<file path="config.mk">
export PLATFORM = asap7
export DESIGN_NAME = jtag_multi_dr
export DESIGN_NICKNAME = d
export VERILOG_FILES = /design/src/rtl/jtag_multi_dr.sv
export SDC_FILE = /design/constraint.sdc
export NUM_CORES = 1
export LEC_CHECK = 0
export BUFFER_PORTS_ARGS = -buffer_cell BUFx2_ASAP7_75t_R
export CAP_MARGIN = 20
export CORE_MARGIN = 3
export CORE_UTILIZATION = 50
export CORNER = BC
export DETAILED_ROUTE_END_ITERATION = 6
export GPL_TIMING_DRIVEN = 0
export PLACE_DENSITY_LB_ADDON = 0.08
export SETUP_SLACK_MARGIN = 2.0
export SYNTH_ARGS = -nofsm -noshare
export SYNTH_HDL_FRONTEND = slang
export SYNTH_SLANG_ARGS = --single-unit
</file>
<file path="constraint.sdc">
# times in ps, capacitances in fF
create_clock -name tck -period 1080 [get_ports tck]
set_input_delay 216 -clock tck [delete_from_list [all_inputs] [get_ports tck]]
set_output_delay 216 -clock tck [all_outputs]
set_load 5 [all_outputs]
</file>
<file path="src/rtl/jtag_multi_dr.sv">
// Multi-channel JTAG user data register: one shared shift register and bit counter serve
// N_CH channels. Each channel has its own update register, a one-cycle update strobe and a
// shared sticky length-error flag.
module jtag_multi_dr #(
    parameter int unsigned      WIDTH      = 32,
    parameter int unsigned      N_CH       = 4,
    parameter int unsigned      STRICT_LEN = 1,
    parameter logic [WIDTH-1:0] RESET_VAL  = '0
) (
    input  logic                   tck,
    input  logic                   treset,
    input  logic                   tdi,
    output logic                   tdo,
    input  logic [N_CH-1:0]        sel,
    input  logic                   shift,
    input  logic                   capture,
    input  logic                   update,
    input  logic [N_CH*WIDTH-1:0]  cap_data,
    output logic [N_CH*WIDTH-1:0]  upd_data,
    output logic [N_CH-1:0]        upd_stb,
    output logic                   len_err
);

    localparam int unsigned CntW = $clog2(WIDTH + 2);
    localparam int unsigned ChW  = (N_CH > 1) ? $clog2(N_CH) : 1;
    // The counter parks at WIDTH+1 so that "never captured" and "overshifted" both mismatch.
    localparam logic [CntW-1:0] CntSat  = CntW'(WIDTH + 1);
    localparam logic [CntW-1:0] CntFull = CntW'(WIDTH);

    logic [WIDTH-1:0]      sr_q, sr_d;
    logic [CntW-1:0]       cnt_q, cnt_d;
    logic [ChW-1:0]        ch_q, ch_d;
    logic [N_CH*WIDTH-1:0] upd_q, upd_d;
    logic [N_CH-1:0]       stb_q, stb_d;
    logic                  len_err_q, len_err_d;

    logic                  act_vld;
    logic [ChW-1:0]        act_idx;
    logic                  len_ok;

    // Priority-decode sel: the lowest set bit names the active channel.
    always_comb begin
        act_vld = |sel;
        act_idx = '0;
        for (int i = int'(N_CH) - 1; i >= 0; i--) begin
            if (sel[i]) begin
                act_idx = ChW'(i);
            end
        end
    end

    assign len_ok = (STRICT_LEN == 0) || (cnt_q == CntFull);

    // Next-state: capture beats shift, and either of them suppresses update.
    always_comb begin
        sr_d      = sr_q;
        cnt_d     = cnt_q;
        ch_d      = ch_q;
        upd_d     = upd_q;
        stb_d     = '0;
        len_err_d = len_err_q;
        if (act_vld) begin
            if (capture) begin
                sr_d  = cap_data[int'(act_idx)*WIDTH +: WIDTH];
                cnt_d = '0;
                ch_d  = act_idx;
            end else if (shift) begin
                // Written as shift-and-or so WIDTH=1 needs no special slice.
                sr_d  = (sr_q >> 1) | (WIDTH'(tdi) << (WIDTH - 1));
                cnt_d = (cnt_q == CntSat) ? cnt_q : cnt_q + CntW'(1);
            end else if (update) begin
                // Update goes to the channel latched at capture, not the current sel.
                if (len_ok) begin
                    upd_d[int'(ch_q)*WIDTH +: WIDTH] = sr_q;
                    stb_d[ch_q]                      = 1'b1;
                end else begin
                    len_err_d = 1'b1;
                end
            end
        end
    end

    // State registers with asynchronous reset.
    always_ff @(posedge tck or posedge treset) begin
        if (treset) begin
            sr_q      <= '0;
            cnt_q     <= CntSat;
            ch_q      <= '0;
            upd_q     <= {N_CH{RESET_VAL}};
            stb_q     <= '0;
            len_err_q <= 1'b0;
        end else begin
            sr_q      <= sr_d;
            cnt_q     <= cnt_d;
            ch_q      <= ch_d;
            upd_q     <= upd_d;
            stb_q     <= stb_d;
            len_err_q <= len_err_d;
        end
    end

    assign tdo      = act_vld ? sr_q[0] : 1'b0;
    assign upd_data = upd_q;
    assign upd_stb  = stb_q;
    assign len_err  = len_err_q;

endmodule

</file>
==> results of run 1 <==
## worst max-delay path by stage
stage	to	slack [ps]	cells past startpoint
finish	tdo	500	6
CTS	tdo	502	6
detailed placement	tdo	502	6
global placement	cnt_q[0]$_DFFE_PP1P_	284	2
global route	tdo	498	6
floorplan	cnt_q[0]$_DFFE_PP1P_	414	1
## registers in the layout, indices dropped and copies added (netlist names)
signal / cells
cnt_q: 6
upd_stb: 4
upd_data: 128
len_err: 1
ch_q: 2
sr_q: 32
## critical path, delay by kind of cell
kind	cells	cell delay, ps
simple gates	2	60
buf+inv	4	82
## synthesized netlist by cell type, drive strengths merged
cell,n
OR4,100
NAND2,7
OA211,35
DFFASRHQN,173
AND4,69
OR2,5
INV,177
OR5,32
BUF,104
NAND3,3
NOR3,1
AO22,1
AO21,36
AOI21,34
TIEHI,1
NOR2,7
OA21,97
AND3,4
AO221,33
AND2,5
OR3,34
AO31,32
## area by class of cell
cell class	instances	area share, %
sequential	173	36.4
tie	173	4.19
clock buffer	18	1.96
tap	122	1.97
timing repair buffer	272	11.4
buffer	104	4.53
inverter	177	4.31
clock inverter	14	1.59
multi-input combinational	535	33.7
## metal layers
metal | vias to the layer above | GRT usage, %
M1 | 4329 | -
M2 | 6577 | 21.5
M3 | 1113 | 19.0
M4 | 221 | 6.25
M5 | 0 | 5.65
M6 | 0 | 0
M7 | - | 0
## power groups by stage
stage               combinational, mW  clock [mW]  sequential (mW)
floorplan                      0.0851           0            0.188
global route                    0.122       0.223            0.184
detailed placement              0.116           0            0.188
finish                          0.118       0.215            0.184
CTS                             0.117       0.216            0.184
global placement                0.114           0            0.190
## logic make-up (layout without fill, tap and decap cells)
family | after synthesis | count (layout) | share of synthesized area [%]
other cells | 1 | 173 | 0.0307
buf+inv | 281 | 585 | 11.2
flops | 173 | 173 | 46.1
simple gates | 267 | 267 | 19.1
compound gates | 268 | 268 | 23.5
==> reports/metrics.csv, run 1 <==
stage;metric;value;unit
worst_setup_path;worstReg2RegStart;cnt_q[2]$_DFFE_PP0P_;
synth;synthCells;990;
pwr;finalPower;517;uW
pwr;peakVddDrop;1.41;mV
worst_setup_path;crit_path_max_incr_delay;42;ps
grt;grt_pass1_vias;10800;
routing;drc;0;
place;io_buffers;269;
timing;post-route-period-util;53.7;%
pwr;clkPwrFrac;41.6;%
run_status;outcome;completed;
grt;grt_overflow;0;
floorplan;num_io_pins;272;
routing;wl_per_cell;2.98;um
synth;synth_seq_area_share;46.1;%
pwr;p_leak;96.4;nW
worst_setup_path;cp_slowest_cell;OR4x2;
synth;synth.distinct_cells;27;
worst_setup_path;critPathArrivalTime;364;ps
floorplan;die_area;523;um2
pwr;p_int;326;uW
worst_setup_path;worstReg2RegEnd;upd_data[43]$_DFFE_PP0P_;
floorplan;die_y;22.9;um
place;placed_cells;1556;
timing;period_minus_slack;580;ps
floorplan;row_count;61;
grt;grt_max_degree;62;
timing;final_max_slew_viol_count;0;
synth;synth_area_leader_cell;DFFASRHQNx1;
min_path;worst_hold_path_type;register to register;
clock_network;clkLatencyLatePin;65;ps
clock_network;cts.path.max_buffers;2;
synth;synth_area_leaders;DFFASRHQNx1, OR4x1, OA21x2;
min_path;worstHoldPathCells;1;
routing;topRoutingLayerUsed;M5;
synth;ys_ff_latch;173;
finish;antenna_cells;0;
finish;multi_input_area;60.7;um2
floorplan;core-area;277;um2
pwr;pwr-share-comb;22.8;%
grt;grt_pass1_wl;6.82;mm
clock_network;cts_resized;0;
finish;layout_commonest_cell;BUFx2;
finish;fin_nets;1591;
clock_network;cts-root-buf;BUFx4;
routing;drt_wl_total;4.73;mm
worst_setup_path;endpoint_kind;output pin;
pwr;swShare;36.9;%
timing;finalSetupTns;0;ps
finish;final_cells;1588;
finish;area_growth;26.8;%
pwr;power_density;2860;nW/um2
routing;drt_pass1_iterations;4;
finish;layout_common_cells;BUFx2, INVx1, DFFASRHQNx1, TIEHIx1, OR4x1;
place;dp_hpwl;3.78;mm
worst_setup_path;cp_cell_sequence;BUFx2, OR4x2, BUFx3, BUFx3, AND2x2, BUFx2;
min_path;hold_end;upd_data[110]$_DFFE_PP0P_;
worst_setup_path;worst_ep_required_time;864;ps
job;drv_cap;0;
finish;nFillCells;1599;
synth;synth_warnings;1;
pwr;seqPwrFrac;35.6;%
clock_network;cts_buffers;17;
worst_setup_path;cp-start-kind;primary input;
routing;wl_m3;2.03;mm
timing;rsz0062_at_grt;no;
clock_network;path_clk_slew;14;ps
pwr;p_switching;191;uW
finish;finalInstanceArea;180;um2
timing;finalSetupViolCount;0;
worst_setup_path;critPathMaxFanout;10;
worst_setup_path;path_class;primary input to output pin;
clock_network;cts.sinks;173;
synth;syn_area_per_cell;0.144;um2
synth;synth.cell_area;142;um2
timing;clock_skew;4.24;ps
routing;wl_m2;1.50;mm
timing;max_slew.worst_pin.slew;121;ps
timing;finalHoldViolations;0;
place;place_area;174;um2
timing;fmax;1.72;GHz
routing;routed_via_density;7.71;
grt;grt_use_total;10.6;%
floorplan;die_w;22.9;um
finish;layout-drive-gt1-share;40.1;%
min_path;worstHoldStart;upd_data[110]$_DFFE_PP0P_;
place;preCtsSetupSlack;502;ps
clock_network;cts_max_level;4;
timing;worst_slack;500;ps
clock_network;postCtsSetupBuffers;0;
clock_network;cts_tree;built;
worst_setup_path;r2r_slack;851;ps
floorplan;start_util;51.4;%
timing;relSlewSlack;62.0;%
routing;ant_nets;0;
finish;regArea;65.6;um2
clock_network;post_cts_hold_buffer_count;0;
routing;m4_length;791;um
routing;drt_iter0_drc;315;
finish;fin_util;65.2;%
timing;whs;39.3;ps
worst_setup_path;critical_path.startpoint;sel[3];
place;gp_congestion;0.583;
worst_setup_path;ff2ff_path_depth;6;
routing;vias;12200;
synth;synth_top_area_share;46.1;%
No activity file was read; power rests on OpenSTA's default activity.
==> run 2: changes to the inputs <==
ABC_AREA = 1   (was default)
clock period = 580 ps   (was 1080 ps; I/O delays follow)
==> run 2 against run 1 <==
Worst setup slack worse by 230 ps; clock power is 87% higher; critical path depth is 1 lower; cell count is 16% higher; total power is 110% higher; global-route usage is 1.9 points lower; via count is 0.29% higher; combinational power is 120% higher; cell area is 17% higher; sequential cell count stayed put.
==> reports/metrics.csv, run 2 <==
stage;metric;value;unit
worst_setup_path;path_delay_family;simple AND/OR/NAND/NOR gates;
clock_network;clkLatencyLatePin;64;ps
synth;synth_warnings;1;
clock_network;cts_buffers;17;
timing;finalSetupTns;0;ps
routing;drt_pass1_iterations;4;
clock_network;cts_resized;0;
synth;ys_ff_latch;173;
timing;period_minus_slack;312;ps
pwr;peakVddDrop;2.38;mV
worst_setup_path;critPathArrivalTime;196;ps
timing;clock_skew;4.36;ps
grt;grt_pass1_wl;6.64;mm
clock_network;cts_max_level;4;
routing;wl_m3;2.03;mm
finish;layout_commonest_cell;BUFx2;
routing;routed_via_density;6.69;
worst_setup_path;critPathMaxFanout;3;
routing;vias;12300;
worst_setup_path;cp.depth;5;
synth;synth.cell_area;174;um2
floorplan;core-area;341;um2
place;gp_congestion;0.575;
routing;drt_wl_total;4.48;mm
place;io_buffers;271;
pwr;power_density;5050;nW/um2
worst_setup_path;crit_path_end;tdo;
worst_setup_path;cp_cell_sequence;BUFx2, NOR2x1, AND2x4, NOR2x1, BUFx2;
finish;layout_common_cells;BUFx2, NAND3x1, INVx1, DFFASRHQNx1, TIEHIx1;
worst_setup_path;r2r_slack;363;ps
finish;area_growth;21.6;%
min_path;worst_hold_path_type;register to register;
worst_setup_path;worstReg2RegEnd;upd_data[64]$_DFFE_PP0P_;
place;preCtsSetupSlack;268;ps
grt;grt_use_total;8.70;%
grt;grt_overflow;0;
floorplan;die_y;24.6;um
grt;grt_pass1_vias;11300;
clock_network;cts-root-buf;BUFx4;
worst_setup_path;path_class;primary input to output pin;
worst_setup_path;endpoint_kind;output pin;
timing;worst_slack;268;ps
synth;ys.flop_type;DFFASRHQNx1;
job;drv_cap;0;
clock_network;post_cts_hold_buffer_count;0;
timing;finalHoldViolations;0;
routing;drc;0;
grt;use_m2;17.8;%
worst_setup_path;cp-start-kind;primary input;
synth;yosysMostFrequentCell;NAND3x1;
worst_setup_path;worst-path-buf-inv;2;
synth;ys_top_cells_by_count;NAND3x1, INVx1, DFFASRHQNx1;
pwr;p_leak;132;nW
floorplan;die_area;607;um2
worst_setup_path;critical_path.startpoint;sel[0];
floorplan;start_util;51.0;%
worst_setup_path;worst_ep_required_time;464;ps
synth;synthCells;1221;
clock_network;cts.path.max_buffers;2;
finish;largest_reg_flops;128;
timing;relSlewSlack;59.8;%
worst_setup_path;crit_path_max_incr_delay;21;ps
timing;rsz0062_at_grt;no;
finish;fin_nets;1824;
grt;grt_busiest_layer;M2;
floorplan;die_w;24.6;um
synth;synth_area_leaders;DFFASRHQNx1, NAND3x1, NAND2x1;
finish;layout-drive-gt1-share;25.1;%
worst_setup_path;worstReg2RegStart;cnt_q[5]$_DFFE_PP1P_;
synth;syn_area_per_cell;0.142;um2
finish;nFillCells;1969;
clock_network;cts.sinks;173;
synth;synth_top_area_share;37.7;%
grt;grt_max_degree;59;
finish;antenna_cells;0;
place;dp_hpwl;3.79;mm
timing;finalSetupViolCount;0;
clock_network;cts_tree;built;
clock_network;postCtsSetupBuffers;0;
synth;ys_async_sr_fraction;100;%
timing;post-route-period-util;53.8;%
synth;synth_seq_area_share;37.7;%
finish;fin_util;62.0;%
run_status;outcome;completed;
routing;m4_length;685;um
synth;synth.distinct_cells;24;
floorplan;num_io_pins;272;
timing;fmax;3.20;GHz
routing;ant_nets;0;
routing;wl_per_cell;2.44;um
timing;max_slew.worst_pin.slew;129;ps
routing;drt_iter0_drc;208;
routing;wl_m2;1.56;mm
synth;synth_area_leader_cell;DFFASRHQNx1;
worst_setup_path;ff2ff_path_depth;8;
grt;grt_use_m3;16.5;%
timing;final_max_slew_viol_count;0;
floorplan;row_count;68;
worst_setup_path;cp_slowest_cell;AND2x4;
clock_network;path_clk_slew;12;ps
grt;grtUsagem4;5.85;%
-- run 2: cell count changes after synthesis, sizes merged, moves of 33 or more --
| cell | previous run | this run |
|---|---|---|
| OR4 | 100 | 0 |
| OA211 | 35 | 0 |
| AND4 | 69 | 2 |
| AO21 | 36 | 166 |
| AO221 | 33 | 0 |
| NAND2 | 7 | 168 |
| OA21 | 97 | 1 |
| OAI21 | 0 | 103 |
| NAND3 | 3 | 258 |
-- run 2: worst min-delay path by stage --
stage | endpoint | depth (start not counted) | start
5_1_grt | upd_data[116]$_DFFE_PP0P_ | 2 | upd_data[116]$_DFFE_PP0P_
3_5_place_dp | upd_data[50]$_DFFE_PP0P_ | 2 | upd_data[50]$_DFFE_PP0P_
2_1_floorplan | upd_data[0]$_DFFE_PP0P_ | 2 | upd_data[0]$_DFFE_PP0P_
3_3_place_gp | upd_data[52]$_DFFE_PP0P_ | 2 | upd_data[52]$_DFFE_PP0P_
4_1_cts | upd_data[36]$_DFFE_PP0P_ | 2 | upd_data[36]$_DFFE_PP0P_
6_report | upd_data[114]$_DFFE_PP0P_ | 2 | upd_data[114]$_DFFE_PP0P_
-- run 2: cells by family (layout without fill, tap and decap cells) --
kind of cell	after synthesis	after routing	share of synthesized area, %
compound gates	304	304	17.6
flops	173	173	37.7
other cells	1	173	0.0252
buf+inv	289	595	10.8
simple gates	454	454	33.9
-- run 2: worst reg2reg max path, stage delays in order, from the launching register on --
cell	delay, ps
DFFASRHQNx1	50
INVx2	14
AND4x1	27
NAND2x1	14
NOR2x2	23
BUFx12f	28
BUFx12f	22
NAND3x1	14
NAND2x1	12
-- run 2: area by class of cell --
class,instances,area [um2],share of cell area (%)
tap,136,3.97,1.88
buffer,104,10.6,4.99
clock inverter,7,0.598,0.283
tie,173,7.57,3.58
clock buffer,25,4.69,2.22
multi-input combinational,758,89.5,42.3
timing repair buffer,274,20.7,9.80
sequential,173,65.6,31.0
inverter,185,8.18,3.87
-- run 2: power by group --
part	switching, mW	leakage (nW)	internal (mW)
combinational	0.182	105	0.0749
sequential	0.00940	21.9	0.397
clock	0.173	4.84	0.230
-- run 2: routing by layer --
metal	vias to the layer above	part of all wire, %
M1	4715	-
M2	6707	35
M3	709	45
M4	144	15
M5	0	4.3
M6	0	0
M7	-	0
-- run 2: per-stage QoR --
| step | instances | area (um2) | power [mW] | hold WS [ps] |
|---|---|---|---|---|
| after CTS | 1835 | 211 | 1.07 | 46.0 |
| after detailed placement | 1803 | 206 | 0.673 | 45.7 |
| after floorplan | 1393 | 181 | 0.624 | 44.5 |
| final | 1835 | 211 | 1.07 | 45.7 |
| after global routing | 1835 | 211 | 1.10 | 47.0 |
| after global placement | 1800 | 205 | 0.680 | 45.5 |
